## src/rtl/vid_fetch_pkg.sv

```systemverilog
`default_nettype none
// ============================================================================
//  Module      : vid_fetch_pkg
//  Description : Shared constants, FSM encoding and framebuffer address helper
//                for the display word fetcher.
//  Revision    : 1.0 - initial release
// ============================================================================
package vid_fetch_pkg;

    // Framebuffer geometry and fetch sizing
    localparam logic [17:0] ORG          = 18'h37FC0;
    localparam int          LINES        = 768;
    localparam int          WPL          = 32;
    localparam int          BURST        = 8;
    localparam int          FIFO_DEPTH   = 16;
    localparam int          TOTAL_BURSTS = LINES * WPL / BURST;

    // Derived widths
    localparam int ADDR_W      = 18;
    localparam int DATA_W      = 32;
    localparam int LINE_W      = 10;
    localparam int WORD_W      = 5;
    localparam int FIFO_AW     = $clog2(FIFO_DEPTH);
    localparam int CNT_W       = FIFO_AW + 1;
    localparam int BURST_CNT_W = $clog2(TOTAL_BURSTS + 1);
    localparam int BEAT_W      = $clog2(BURST + 1);

    // Fetch sequencer states
    typedef enum logic [1:0] {
        ST_IDLE  = 2'd0,
        ST_ISSUE = 2'd1,
        ST_WAIT  = 2'd2,
        ST_DRAIN = 2'd3
    } state_t;

    // Lines are stored bottom-up, so the line index is inverted before use
    function automatic logic [ADDR_W-1:0] word_addr(input logic [LINE_W-1:0] line,
                                                    input logic [WORD_W-1:0] word);
        return ORG + {3'b000, ~line, word};
    endfunction

endpackage
`default_nettype wire

```

## src/rtl/vid_line_fifo.sv

```systemverilog
`default_nettype none
// ============================================================================
//  Module      : vid_line_fifo
//  Description : Synchronous line FIFO with clock enable, flush, occupancy
//                count and a combinational head word (zero when empty).
//  Revision    : 1.0 - initial release
// ============================================================================
module vid_line_fifo #(
    parameter int DEPTH = 16,
    parameter int WIDTH = 32
) (
    input  logic                       clk,
    input  logic                       rst,
    input  logic                       ce_i,
    input  logic                       flush_i,
    input  logic                       push_i,
    input  logic [WIDTH-1:0]           data_i,
    input  logic                       pop_i,
    output logic [WIDTH-1:0]           head_o,
    output logic                       empty_o,
    output logic [$clog2(DEPTH):0]     count_o
);

    localparam int             AW       = $clog2(DEPTH);
    localparam logic [AW:0]    FULL_CNT = (AW+1)'(DEPTH);

    logic [WIDTH-1:0] mem_q [DEPTH];
    logic [AW-1:0]    wr_ptr_q;
    logic [AW-1:0]    rd_ptr_q;
    logic [AW:0]      count_q;
    logic             do_pop;
    logic             do_push;

    // A push into a full FIFO is only legal when a pop frees a slot the same cycle
    assign do_pop  = pop_i && (count_q != '0);
    assign do_push = push_i && ((count_q != FULL_CNT) || do_pop);

    // Pointer and occupancy tracking; flush empties the FIFO and wins over push/pop
    always_ff @(posedge clk or negedge rst) begin
        if (!rst) begin
            wr_ptr_q <= '0;
            rd_ptr_q <= '0;
            count_q  <= '0;
        end else if (ce_i) begin
            if (flush_i) begin
                wr_ptr_q <= '0;
                rd_ptr_q <= '0;
                count_q  <= '0;
            end else begin
                if (do_push) wr_ptr_q <= wr_ptr_q + AW'(1);
                if (do_pop)  rd_ptr_q <= rd_ptr_q + AW'(1);
                case ({do_push, do_pop})
                    2'b10:   count_q <= count_q + (AW+1)'(1);
                    2'b01:   count_q <= count_q - (AW+1)'(1);
                    default: count_q <= count_q;
                endcase
            end
        end
    end

    // Storage array; no reset needed since empty entries are never presented
    always_ff @(posedge clk) begin
        if (ce_i && do_push && !flush_i) begin
            mem_q[wr_ptr_q] <= data_i;
        end
    end

    assign empty_o = (count_q == '0);
    assign count_o = count_q;
    assign head_o  = empty_o ? '0 : mem_q[rd_ptr_q];

endmodule
`default_nettype wire

```

## src/rtl/vid_fetch.sv

```systemverilog
`default_nettype none
// ============================================================================
//  Module      : vid_fetch
//  Description : Memory-side responder for the display word-request port.
//                Prefetches framebuffer lines in fixed bursts into a line FIFO
//                and returns the FIFO head on each vreq pulse.
//  Options     : VID_FETCH_UNDERRUN_CNT_EN adds the saturating underrun_cnt port.
//  Revision    : 1.0 - initial release
// ============================================================================
module vid_fetch
    import vid_fetch_pkg::*;
(
    input  logic              clk,
    input  logic              rst,
    input  logic              ce,
    input  logic              frame_start,
    input  logic              vreq,
    output logic [DATA_W-1:0] viddata,
    output logic              mem_rd_req,
    output logic [ADDR_W-1:0] mem_addr,
    input  logic              mem_ack,
    input  logic [DATA_W-1:0] mem_rdata,
    input  logic              mem_rvalid,
    output logic              underrun
`ifdef VID_FETCH_UNDERRUN_CNT_EN
    ,
    output logic [15:0]       underrun_cnt
`endif
);

    state_t                 state_q, state_d;
    logic                   armed_q, armed_d;
    logic [LINE_W-1:0]      line_q, line_d;
    logic [WORD_W-1:0]      word_q, word_d;
    logic [BURST_CNT_W-1:0] bursts_q, bursts_d;
    logic [BEAT_W-1:0]      reserved_q, reserved_d;
    logic [BEAT_W-1:0]      beats_q, beats_d;
    logic                   underrun_q, underrun_d;

    logic [CNT_W-1:0]       fifo_count;
    logic                   fifo_empty;
    logic [DATA_W-1:0]      fifo_head;

    logic in_issue, in_wait, in_drain;
    logic ack, beat, last_beat, push, pop, urun_evt, can_issue;

    assign in_issue  = (state_q == ST_ISSUE);
    assign in_wait   = (state_q == ST_WAIT);
    assign in_drain  = (state_q == ST_DRAIN);
    assign ack       = in_issue & mem_ack;
    assign beat      = (in_wait | in_drain) & mem_rvalid & (beats_q != '0);
    assign last_beat = beat & (beats_q == BEAT_W'(1));
    assign push      = in_wait & beat & ~frame_start;
    assign pop       = vreq & armed_q & ~fifo_empty;
    assign urun_evt  = vreq & armed_q & fifo_empty;

    // Only start a burst when the FIFO is guaranteed room for every beat
    assign can_issue = armed_q
                     & (bursts_q < BURST_CNT_W'(TOTAL_BURSTS))
                     & (((CNT_W+1)'(fifo_count) + (CNT_W+1)'(reserved_q))
                        <= (CNT_W+1)'(FIFO_DEPTH - BURST));

    vid_line_fifo #(
        .DEPTH (FIFO_DEPTH),
        .WIDTH (DATA_W)
    ) u_fifo (
        .clk     (clk),
        .rst     (rst),
        .ce_i    (ce),
        .flush_i (frame_start),
        .push_i  (push),
        .data_i  (mem_rdata),
        .pop_i   (pop),
        .head_o  (fifo_head),
        .empty_o (fifo_empty),
        .count_o (fifo_count)
    );

    // Sequencer state register
    always_ff @(posedge clk or negedge rst) begin
        if (!rst) begin
            state_q <= ST_IDLE;
        end else if (ce) begin
            state_q <= state_d;
        end
    end

    // Sequencer next state; a frame restart mid-burst must still swallow the in-flight beats
    always_comb begin
        state_d = state_q;
        case (state_q)
            ST_IDLE: begin
                if (!frame_start && can_issue) state_d = ST_ISSUE;
            end
            ST_ISSUE: begin
                if (frame_start)  state_d = mem_ack ? ST_DRAIN : ST_IDLE;
                else if (mem_ack) state_d = ST_WAIT;
            end
            ST_WAIT: begin
                if (last_beat)        state_d = ST_IDLE;
                else if (frame_start) state_d = ST_DRAIN;
            end
            ST_DRAIN: begin
                if (last_beat || (beats_q == '0)) state_d = ST_IDLE;
            end
            default: state_d = ST_IDLE;
        endcase
    end

    // Sequencer outputs: request and address are only presented in ISSUE
    always_comb begin
        mem_rd_req = 1'b0;
        mem_addr   = '0;
        if (in_issue) begin
            mem_rd_req = 1'b1;
            mem_addr   = word_addr(line_q, word_q);
        end
    end

    // Address, reservation, beat and underrun next-state logic
    always_comb begin
        armed_d    = armed_q;
        line_d     = line_q;
        word_d     = word_q;
        bursts_d   = bursts_q;
        reserved_d = reserved_q;
        underrun_d = underrun_q;
        beats_d    = beats_q;

        if (frame_start) begin
            armed_d    = 1'b1;
            line_d     = '0;
            word_d     = '0;
            bursts_d   = '0;
            reserved_d = '0;
            underrun_d = 1'b0;
        end else begin
            if (ack) begin
                bursts_d   = bursts_q + BURST_CNT_W'(1);
                reserved_d = reserved_q + BEAT_W'(BURST);
                if (word_q == WORD_W'(WPL - BURST)) begin
                    word_d = '0;
                    line_d = line_q + LINE_W'(1);
                end else begin
                    word_d = word_q + WORD_W'(BURST);
                end
            end else if (push) begin
                reserved_d = reserved_q - BEAT_W'(1);
            end
            if (urun_evt) underrun_d = 1'b1;
        end

        // Outstanding beats follow the memory side even across a frame restart
        if (ack)       beats_d = BEAT_W'(BURST);
        else if (beat) beats_d = beats_q - BEAT_W'(1);
    end

    // Datapath registers
    always_ff @(posedge clk or negedge rst) begin
        if (!rst) begin
            armed_q    <= 1'b0;
            line_q     <= '0;
            word_q     <= '0;
            bursts_q   <= '0;
            reserved_q <= '0;
            beats_q    <= '0;
            underrun_q <= 1'b0;
        end else if (ce) begin
            armed_q    <= armed_d;
            line_q     <= line_d;
            word_q     <= word_d;
            bursts_q   <= bursts_d;
            reserved_q <= reserved_d;
            beats_q    <= beats_d;
            underrun_q <= underrun_d;
        end
    end

`ifdef VID_FETCH_UNDERRUN_CNT_EN
    logic [15:0] urun_cnt_q;

    // Saturating count of underrun events, cleared at each frame start
    always_ff @(posedge clk or negedge rst) begin
        if (!rst) begin
            urun_cnt_q <= '0;
        end else if (ce) begin
            if (frame_start) begin
                urun_cnt_q <= '0;
            end else if (urun_evt && (urun_cnt_q != 16'hFFFF)) begin
                urun_cnt_q <= urun_cnt_q + 16'd1;
            end
        end
    end

    assign underrun_cnt = urun_cnt_q;
`endif

    assign viddata  = fifo_head;
    assign underrun = underrun_q;

endmodule
`default_nettype wire

```

## config.mk

```make
export PLATFORM = ihp-sg13g2
export DESIGN_NAME = vid_fetch
export DESIGN_NICKNAME = d
export VERILOG_FILES = /design/src/rtl/vid_fetch_pkg.sv /design/src/rtl/vid_line_fifo.sv /design/src/rtl/vid_fetch.sv
export SDC_FILE = /design/constraint.sdc
export NUM_CORES = 1
export LEC_CHECK = 0
export ABC_AREA = 0
export BUFFER_PORTS_ARGS = -buffer_cell sg13g2_buf_2
export CAP_MARGIN = 20
export CORE_MARGIN = 35
export CORE_UTILIZATION = 55
export DETAILED_ROUTE_END_ITERATION = 7
export PLACE_DENSITY = 0.75
export SLEW_MARGIN = 40
export SYNTH_ARGS = -nofsm -noshare
export SYNTH_HDL_FRONTEND = slang
export SYNTH_SLANG_ARGS = --single-unit
```

## constraint.sdc

```tcl
create_clock -name clk -period 1.7 [get_ports clk]
set_input_delay 0.085 -clock clk [delete_from_list [all_inputs] [get_ports clk]]
set_output_delay 0.085 -clock clk [all_outputs]
set_load 0.02 [all_outputs]
```

Word-level counts from Yosys, hierarchy flattened
Memories as Yosys holds them, arrays and structs flattened.
Index checks and enable logic that the tools add are counted.
- bits in writable memories: 512
- word-level logic and storage cells: 118
- input port bits: 39
- register bits: 52
- output and inout port bits: 52
- memories kept: 1
- add/subtract/negate cells: 12
- order comparisons: 2
- muxes and demuxes: 34
- bitwise operators: 15
- reduce and logical (&&, ||, !) cells: 31
- equality and inequality tests: 12
- memories (name ; words ; bits a word ; rd ports ; clocked after Yosys merged registers in ; write ports ; line ; source):
    u_fifo.mem_q ; 16 ; 32 ; 1 ; 0 ; 1 ; vid_line_fifo.sv:27 ; logic [WIDTH-1:0] mem_q [DEPTH];
- operators with widths (kind ; number):
    two-way mux 4 bit ; 9
    two-way mux 32 bit ; 1
    two-way mux 10 bit ; 3
    two-way mux 12 bit ; 2
    two-way mux 5 bit ; 4
    adder 17 x 16 -> 18 bit, first input constant ; 1
    two-way mux 18 bit ; 1
    AND reduction 2 bit ; 8
    two-way mux 2 bit ; 7
    adder 12 x 1 -> 12 bit, second input constant ; 1
    less-than comparator 12 bit, second input constant ; 1
    nonzero test 2 bit ; 6
    AND 1 bit ; 11
    adder 10 x 1 -> 10 bit, second input constant ; 1
    inverter 10 bit ; 1
    case mux 5 bit (2 select lines) ; 1
    adder 4 x 1 -> 4 bit, second input constant ; 2
    case mux 2 bit (4 select lines) ; 1
    subtractor 4 x 1 -> 4 bit, second input constant ; 2
    adder 5 x 4 -> 6 bit ; 1
    equality test 2 bit, second input constant ; 3
    <= comparator 6 x 4 -> 1 bit, second input constant ; 1
    nonzero test 3 bit ; 2
    adder 5 x 1 -> 5 bit, second input constant ; 1
    24 further kinds ; 35

Longest topological paths before layout
Gate-level depths: netlist of the first run.
- depth after elaboration: 11
- gate-level depth with buffers: 13
- mapped depth without buffers: 6

By module
Synthesis of the first run repeated with hierarchy kept, for this count alone.
- cell total of the unflattened synthesis: 1892
- area, all modules: 48819.9 µm²
- by module, submodules not included (module ; instances ; cells an instance ; area each (µm²)):
    vid_line_fifo ; 1 ; 1650 ; 45069.7
    vid_fetch ; 1 ; 242 ; 3750.3

Worst setup path before layout of the first run
OpenSTA, ideal clock, no wires.
- path type: register to register
- start point: reg state_q[1]
- end point: mem u_fifo.mem_q[6][11]
- library setup time: 0.118 ns
- arrival time: 1.452 ns
- setup slack: 0.130 ns
- required time: 1.582 ns
- path buffers: 6
- cell stages (with the launch flop): 13
- clock period less this slack: 1.570 ns
- path through: dfrbpq_1 buf_16 and2_1 buf_8 and3_1 buf_8 and4_1 buf_8 nor2b_2 nand3_1 buf_4 buf_16 mux2_1
- cells in the longest elaborated chain, start to end: 11
- elaborated cells between the ends (all ways): 12
- RTL lines (element ; line ; source):
    start: declaration ; vid_fetch.sv:31 ; state_t state_q, state_d;
    start signal: assignment ; vid_fetch.sv:84 ; state_q <= state_d;
    equality test 2 bit (on tied branches) ; vid_fetch.sv:48, vid_fetch.sv:49 ;
    OR 1 bit ; vid_fetch.sv:51 ; assign beat = (in_wait | in_drain) & mem_rvalid & (beats_q != '0);
    AND 1 bit (2 in series) ; vid_fetch.sv:51 ;
    AND 1 bit * (2 in series) ; vid_fetch.sv:53 ; assign push = in_wait & beat & ~frame_start;
    logical AND 1 bit * ; vid_line_fifo.sv:36 ; assign do_push = push_i && ((count_q != FULL_CNT) || do_pop);
    logical AND 1 bit * (2 in series) ; vid_line_fifo.sv:63 ; if (ce_i && do_push && !flush_i) begin
    two-way mux 1 bit * ; vid_line_fifo.sv:63 ;
    two-way mux 1 bit (not written as such) * ; vid_line_fifo.sv:64 ; mem_q[wr_ptr_q] <= data_i;
    end: declaration ; vid_line_fifo.sv:27 ;
Mark *: on every way between the ends. The rest lies on a longest branch, timed or not.

Worst setup path in the final report of the first run
- start point: in ce
- end point: mem u_fifo.mem_q[1][30]
- cells in the longest elaborated chain, start to end: 4
- RTL lines (element ; line ; source):
    start: declaration ; vid_fetch.sv:15 ; input logic ce,
    logical AND 1 bit (2 in series) ; vid_line_fifo.sv:63 ;
    two-way mux 1 bit ; vid_line_fifo.sv:63 ;
    two-way mux 1 bit (not written as such) ; vid_line_fifo.sv:64 ;
Every way passes these cells.

==> results.py, run 1 <==
metrics = {
    "setup_path": {
        "end_kind": "register",
        "path_class": "in -> reg",
        "arrival_ps": 1890,
        "critPathMaxFanout": 7,
        "critPathLaunchType": "primary input",
        "crit_required_ps": 1910,
    },
    "synth": {
        "synthXorXnorAreaFrac_pct": 0.710,
        "synthMuxAreaShare_pct": 31.2,
        "ys_ff_latch": 561,
        "synth_comb_area_leader": "multiplexers",
        "yosysTopAreaCell": "dfrbpq_1",
        "ys_seq_area_share_pct": 56.0,
        "synth_cell_type_count": 38,
        "synth-simple-area-share_pct": 4.17,
        "synthFlopType": "dfrbpq_1",
        "syn_area_sq_um": 49000,
        "synth_top_area_share_pct": 56.0,
        "ys_top_cells_by_area": "dfrbpq_1 56%, mux2_1 19%, mux4_1 12%",
        "syn_avg_cell_area_sq_um": 26.8,
        "yosys_warnings": 1,
        "synth_compound_area_share_pct": 1.75,
        "synthCells": 1830,
    },
    "place": {
        "place_congestion": 0.504,
        "port_buffers": 87,
        "placed_cell_area_sq_um": 53800,
        "dpl.hpwl_microns": 64600,
        "place_ws_ps": 20.2,
    },
    "die": {
        "die_area_sq_um": 136000,
        "rows": 78,
        "die_w_microns": 369,
        "core_area_sq_um": 88000,
        "start_util_pct": 55.7,
        "ios": 91,
        "tap_cells": 0,
        "die-height_microns": 369,
    },
    "power_and_ir_drop": {
        "power.density_nw_per_um2": 656,
        "p_int_uw": 31800,
        "seqPwrFrac_pct": 48.1,
        "p_leak_uw": 2.26,
        "pwr-share-comb_pct": 20.2,
        "finalPower_uw": 39200,
        "pwr-share-clk_pct": 31.7,
        "p_switching_uw": 7340,
        "swShare_pct": 18.7,
        "peakVddDrop_mv": 10.5,
    },
    "grt": {
        "grt_pass1_vias": 17500,
        "grt_pass1_wl_microns": 132000,
        "track_usage_pct": 8.24,
        "grt.overflow.total": 0,
        "antenna_found_initial": 0,
        "grt_max_degree": 17,
    },
    "job": {
        "drv_cap": 0,
    },
    "route": {
        "vias": 15900,
        "drc": 0,
        "drtIter0Drc": 596,
        "firstDrtPassIters": 5,
        "postRouteAntennaNets": 0,
        "vias_per_cell": 6.05,
        "wl_per_cell_microns": 33.5,
        "routed_wl_microns": 88100,
    },
    "sta": {
        "finalCritPeriodShare_pct": 98.6,
        "fmax_ghz": 0.597,
        "setup_ws_ps": 23.6,
        "post-route-min-period_ps": 1680,
        "fin_skew_ps": 12.7,
        "drv_fanout": 1,
        "tightest_slew_ps": 463,
        "max_slew_margin_pct": 81.5,
        "setup_tns_ps": 0,
        "setup_viol": 0,
        "rsz0062_at_grt": "true",
        "slew_viol_final": 0,
        "hold_viol_final": 0,
    },
    "clock_network": {
        "cts_sinks": 561,
        "htree_levels": 4,
        "tritoncts": "built",
        "clk_pin_slew_worst_paths_ps": 20,
        "insertion_delay_ps": 340,
        "cts_root_buffer": "buf_16",
        "clockBufferDepth": 3,
        "numCtsBuffers": 88,
    },
    "layout": {
        "area_growth_pct": 21.7,
        "design_area_sq_um": 59700,
        "fin_nets": 2661,
        "drive_gt1_share_pct": 14.1,
        "n_fill_cell": 3644,
        "num_antenna_cells": 0,
        "post-route-util_pct": 67.8,
    },
    "run_status": {
        "status": "finished, violations left",
        "violations": "max-fanout violations",
    },
    "hold_path": {
        "holdCritPathClass": "in -> reg",
    },
}
[final timing paths]
| path | from | end | cells after the start | slack [ps] |
|---|---|---|---|---|
| worst max-delay path | ce | u_fifo.mem_q[1][30] | 10 | 20 |
| worst min-delay path | vreq | underrun | 4 | 70 |
| worst max register to register | beats_q[2] | u_fifo.mem_q[1][30] | 8 | 90 |
| worst min register to register | underrun | underrun | 2 | 290 |
| max in group asynchronous | rst | state_q[0] | 4 | 830 |
| min in group asynchronous | rst | reserved_q[0] | 2 | 310 |
[synth_stat cells (all sizes together) (10+ instances only)]
cell and instances:
dfrbpq 561, mux2 523, buf 235, mux4 153, nor2 63, nand2 37, nor2b 37, a21oi 32
o21ai 31, inv 20, nand3 20, nor3 18, xnor2 16, and2 11, nand4 11, nand2b 10
[metrics by stage]
step	hold slack (ps)	cells
5_1_grt	17.1	2631
6_report	67.5	2631
3_3_place_gp	285	2487
4_1_cts	12.5	2621
3_5_place_dp	286	2487
2_1_floorplan	182	2343
[power groups by stage]
stage	clock (uW)	combinational (uW)	sequential [uW]
6_report	12400	7920	18800
5_1_grt	12900	8350	18900
4_1_cts	12500	7450	18800
3_5_place_dp	0	7230	19000
3_3_place_gp	0	7170	19000
2_1_floorplan	0	5750	18800
[layer usage]
metal | routed length, microns | up-vias | track usage (%)
Metal1 | - | 8298 | -
Metal2 | 48500 | 7422 | 20.2
Metal3 | 38400 | 193 | 13.3
Metal4 | 1220 | 4 | 0.0884
Metal5 | 3 | - | 0
[timing repair]
action,in CTS,in global routing
hold buffers,32,0
setup buffers,3,10
pin swaps,2,10
resized for setup,47,84
endpoints found under the hold margin,87,0
endpoints found under the setup margin,36,327
[kinds of logic (layout without fill, tap and decap cells)]
logic type | after synthesis | after routing
muxes | 676 | 676
DFF | 561 | 561
buffers and inverters | 255 | 543
and+or+nand+nor | 227 | 227
AOI/OAI and AO/OA | 85 | 85
xor gates and xnor gates | 24 | 24
other | 2 | 515
[sequential cells by signal, indices dropped and copies added (netlist names)]
signal           count
beats_q              4
underrun             1
u_fifo.count_o       5
state_q              2
u_fifo.rd_ptr_q      4
u_fifo.mem_q       512
line_q              10
armed_q              1
reserved_q           4
bursts_q            12
u_fifo.wr_ptr_q      4
word_q               2
[cell usage in the layout (no fill, tap or decap), drive strengths merged, types with 9 or more instances in the layout]
cell type,count
tiehi,512
a21oi,32
nand4,11
nor3,18
nand3,20
mux2,523
o21ai,31
dfrbpq,561
and2,11
xnor2,16
inv,21
mux4,153
nor2,63
dlygate4sd3,32
nor2b,37
nand2b,10
nand2,37
a21o,9
buf,490
[area by class of cell]
class,count,area (sq um),area share [%]
clock buffers,98,4450,7.45
clock inverters,1,5.44,0.00912
inverters,20,109,0.182
multi-input cells,1012,18600,31.2
flip-flops and latches,561,27500,46.1
tie cells,515,3740,6.26
repair buffers,424,5310,8.89
[critical path, stage by stage]
cell	delay, ps
dlygate4sd3_1	360
buf_2	120
and2_1	130
nand4_1	180
nor2b_2	120
nand2_2	130
nor4_2	240
buf_4	220
buf_8	120
mux2_1	170
No activity file was read; power rests on OpenSTA's default activity.
==> run 2, diff against run 1 <==
--- a/config.mk
+++ b/config.mk
@@ -9,9 +9,8 @@
 export BUFFER_PORTS_ARGS = -buffer_cell sg13g2_buf_2
 export CAP_MARGIN = 20
 export CORE_MARGIN = 35
-export CORE_UTILIZATION = 55
+export CORE_UTILIZATION = 40
 export DETAILED_ROUTE_END_ITERATION = 7
-export PLACE_DENSITY = 0.75
 export SLEW_MARGIN = 40
 export SYNTH_ARGS = -nofsm -noshare
 export SYNTH_HDL_FRONTEND = slang
==> run 2 against run 1 <==
Compared with the run above: the flow still finishes with violations (max-fanout violations); cell count shrank 0.15%; first-iteration DRC count down 12%; wire length up 3.4%; sequential power about the same; utilization is 19 points lower; clock skew increased by 24 ps; hold slack better by 33 ps; power is 0.69% lower; flip-flop and latch count did not move; critical path depth grew 1; highest routed layer is now Metal4.
==> results.py, run 2 (synthesis gave the netlist of run 1 again) <==
metrics = {
    "run_status": {
        "status": "finished, violations left",
        "violations": "max-fanout violations",
    },
    "power_and_ir_drop": {
        "p_leak_uw": 4.25,
        "finalPower_uw": 38900,
        "peakVddDrop_mv": 10.8,
        "power.density_nw_per_um2": 656,
    },
    "route": {
        "drtIter0Drc": 523,
        "vias_per_cell": 6.02,
        "firstDrtPassIters": 4,
        "postRouteAntennaNets": 0,
        "wl_per_cell_microns": 34.7,
        "routedLengthmetal2_microns": 48600,
        "metal4_length_microns": 842,
        "drc": 0,
        "vias": 15800,
        "wl_metal3_microns": 41700,
        "routed_wl_microns": 91100,
    },
    "clock_network": {
        "htree_levels": 4,
        "cts_sinks": 561,
        "tritoncts": "built",
        "numCtsBuffers": 88,
        "cts_root_buffer": "buf_16",
        "clk_pin_slew_worst_paths_ps": 20,
        "clockBufferDepth": 3,
        "insertion_delay_ps": 360,
    },
    "sta": {
        "setup_viol": 0,
        "finalCritPeriodShare_pct": 98.5,
        "fin_skew_ps": 36.3,
        "setup_tns_ps": 0,
        "max_slew_margin_pct": 85.9,
        "rsz0062_at_grt": "true",
        "hold_viol_final": 0,
        "slew_viol_final": 0,
        "post-route-min-period_ps": 1670,
        "tightest_slew_ps": 352,
        "drv_fanout": 1,
        "fmax_ghz": 0.597,
    },
    "layout": {
        "drive_gt1_share_pct": 13.6,
        "top_regs": "u_fifo.mem_q: 512 flops, bursts_q: 12 flops, line_q: 10 flops",
        "top_register": "u_fifo.mem_q",
        "fin_nets": 2657,
        "layout_common_cells": "557 x dfrbpq_1, 523 x mux2_1, 512 x tiehi",
        "layout_commonest_cell": "dfrbpq_1",
        "area_growth_pct": 21.0,
        "largest_reg_flops": 512,
        "design_area_sq_um": 59400,
        "stdcell_count": 2627,
        "post-route-util_pct": 49.3,
        "n_fill_cell": 6381,
        "regArea_sq_um": 27500,
        "multi_input_area_sq_um": 18600,
        "num_antenna_cells": 0,
    },
    "grt": {
        "track_usage_pct": 6.65,
        "antenna_found_initial": 0,
        "grt_max_degree": 17,
        "grt.overflow.total": 0,
        "grt_pass1_wl_microns": 137000,
        "grt_pass1_vias": 17700,
    },
    "setup_path": {
        "critPathMaxStageDelay_ps": 210,
        "crit_path_cell_trace": "or4_1, nand4_1, nor2b_2, buf_2, nand3_1, buf_4, nor3_2, buf_1, buf_8, buf_8, mux2_1",
        "crit_required_ps": 1930,
        "critPathLaunchType": "register",
        "end_kind": "register",
        "crit_top_cell": "buf_8",
        "crit_start": "beats_q[2]",
        "slowest_stage": "dfrbpq_1",
        "path_class": "reg -> reg",
        "critPathMaxFanout": 7,
        "arrival_ps": 1910,
        "timing.rr.start": "beats_q[2]",
    },
    "die": {
        "die-height_microns": 420,
        "die_area_sq_um": 177000,
        "die_w_microns": 420,
        "start_util_pct": 40.7,
        "rows": 91,
        "core_area_sq_um": 120000,
        "ios": 91,
        "tap_cells": 0,
    },
    "place": {
        "dp.cells": 2483,
        "dpl.hpwl_microns": 67600,
        "place_congestion": 0.479,
        "port_buffers": 87,
        "placed_cell_area_sq_um": 53800,
    },
    "job": {
        "drv_cap": 0,
    },
    "hold_path": {
        "holdCritPathClass": "in -> reg",
        "hp-start": "frame_start",
    },
}
## run 2: area by class of cell
type                    count  area share (%)
clock buffers              98            7.49
clock inverters             1         0.00917
inverters                  20           0.186
multi-input cells        1012            31.3
flip-flops and latches    561            46.3
tie cells                 515            6.30
repair buffers            420            8.41
## run 2: power breakdown
part / switching (uW) / internal [uW]
Combinational: 3030 / 4600
Clock: 4090 / 8360
Sequential: 238 / 18600
## run 2: final timing paths
path | cells after the start | slack [ps] | endpoint
max | 11 | 30 | u_fifo.mem_q[9][9]
min reg2reg | 2 | 300 | underrun
min | 3 | 100 | bursts_q[9]
max reg2reg | 11 | 30 | u_fifo.mem_q[9][9]
max in group asynchronous | 4 | 730 | u_fifo.rd_ptr_q[0]
min in group asynchronous | 2 | 380 | line_q[2]
## run 2: repair_timing
| item | 4_1_cts | 5_1_grt |
|---|---|---|
| endpoints found under the setup margin | 58 | 124 |
| gates cloned | 0 | 0 |
| resized for setup | 44 | 33 |
| hold buffers | 33 | 0 |
| hold endpoints to repair | 107 | 0 |
| setup buffers | 0 | 12 |
| pin swaps | 1 | 7 |
## run 2: critical path, delay by kind of cell, from the launching register on
family	cells	cell delay, ps
mux	1	160
simple gates	5	670
buf+inv	5	550
flops	1	210
## run 2: routing by layer
layer	GRT usage (%)	up-vias	part of all wire [%]
Metal5	0	-	0
Metal1	-	8276	-
Metal4	0.0256	0	0.92
Metal2	15.8	7407	53
Metal3	11.2	121	46
## run 2: stage by stage
stage	worst slack, ps	hold slack (ps)
after CTS	-55.0	39.0
after detailed placement	-56.8	286
after global placement	-46.3	282
after floorplan	130	182
after global routing	-76.0	93.4
final	25.3	101
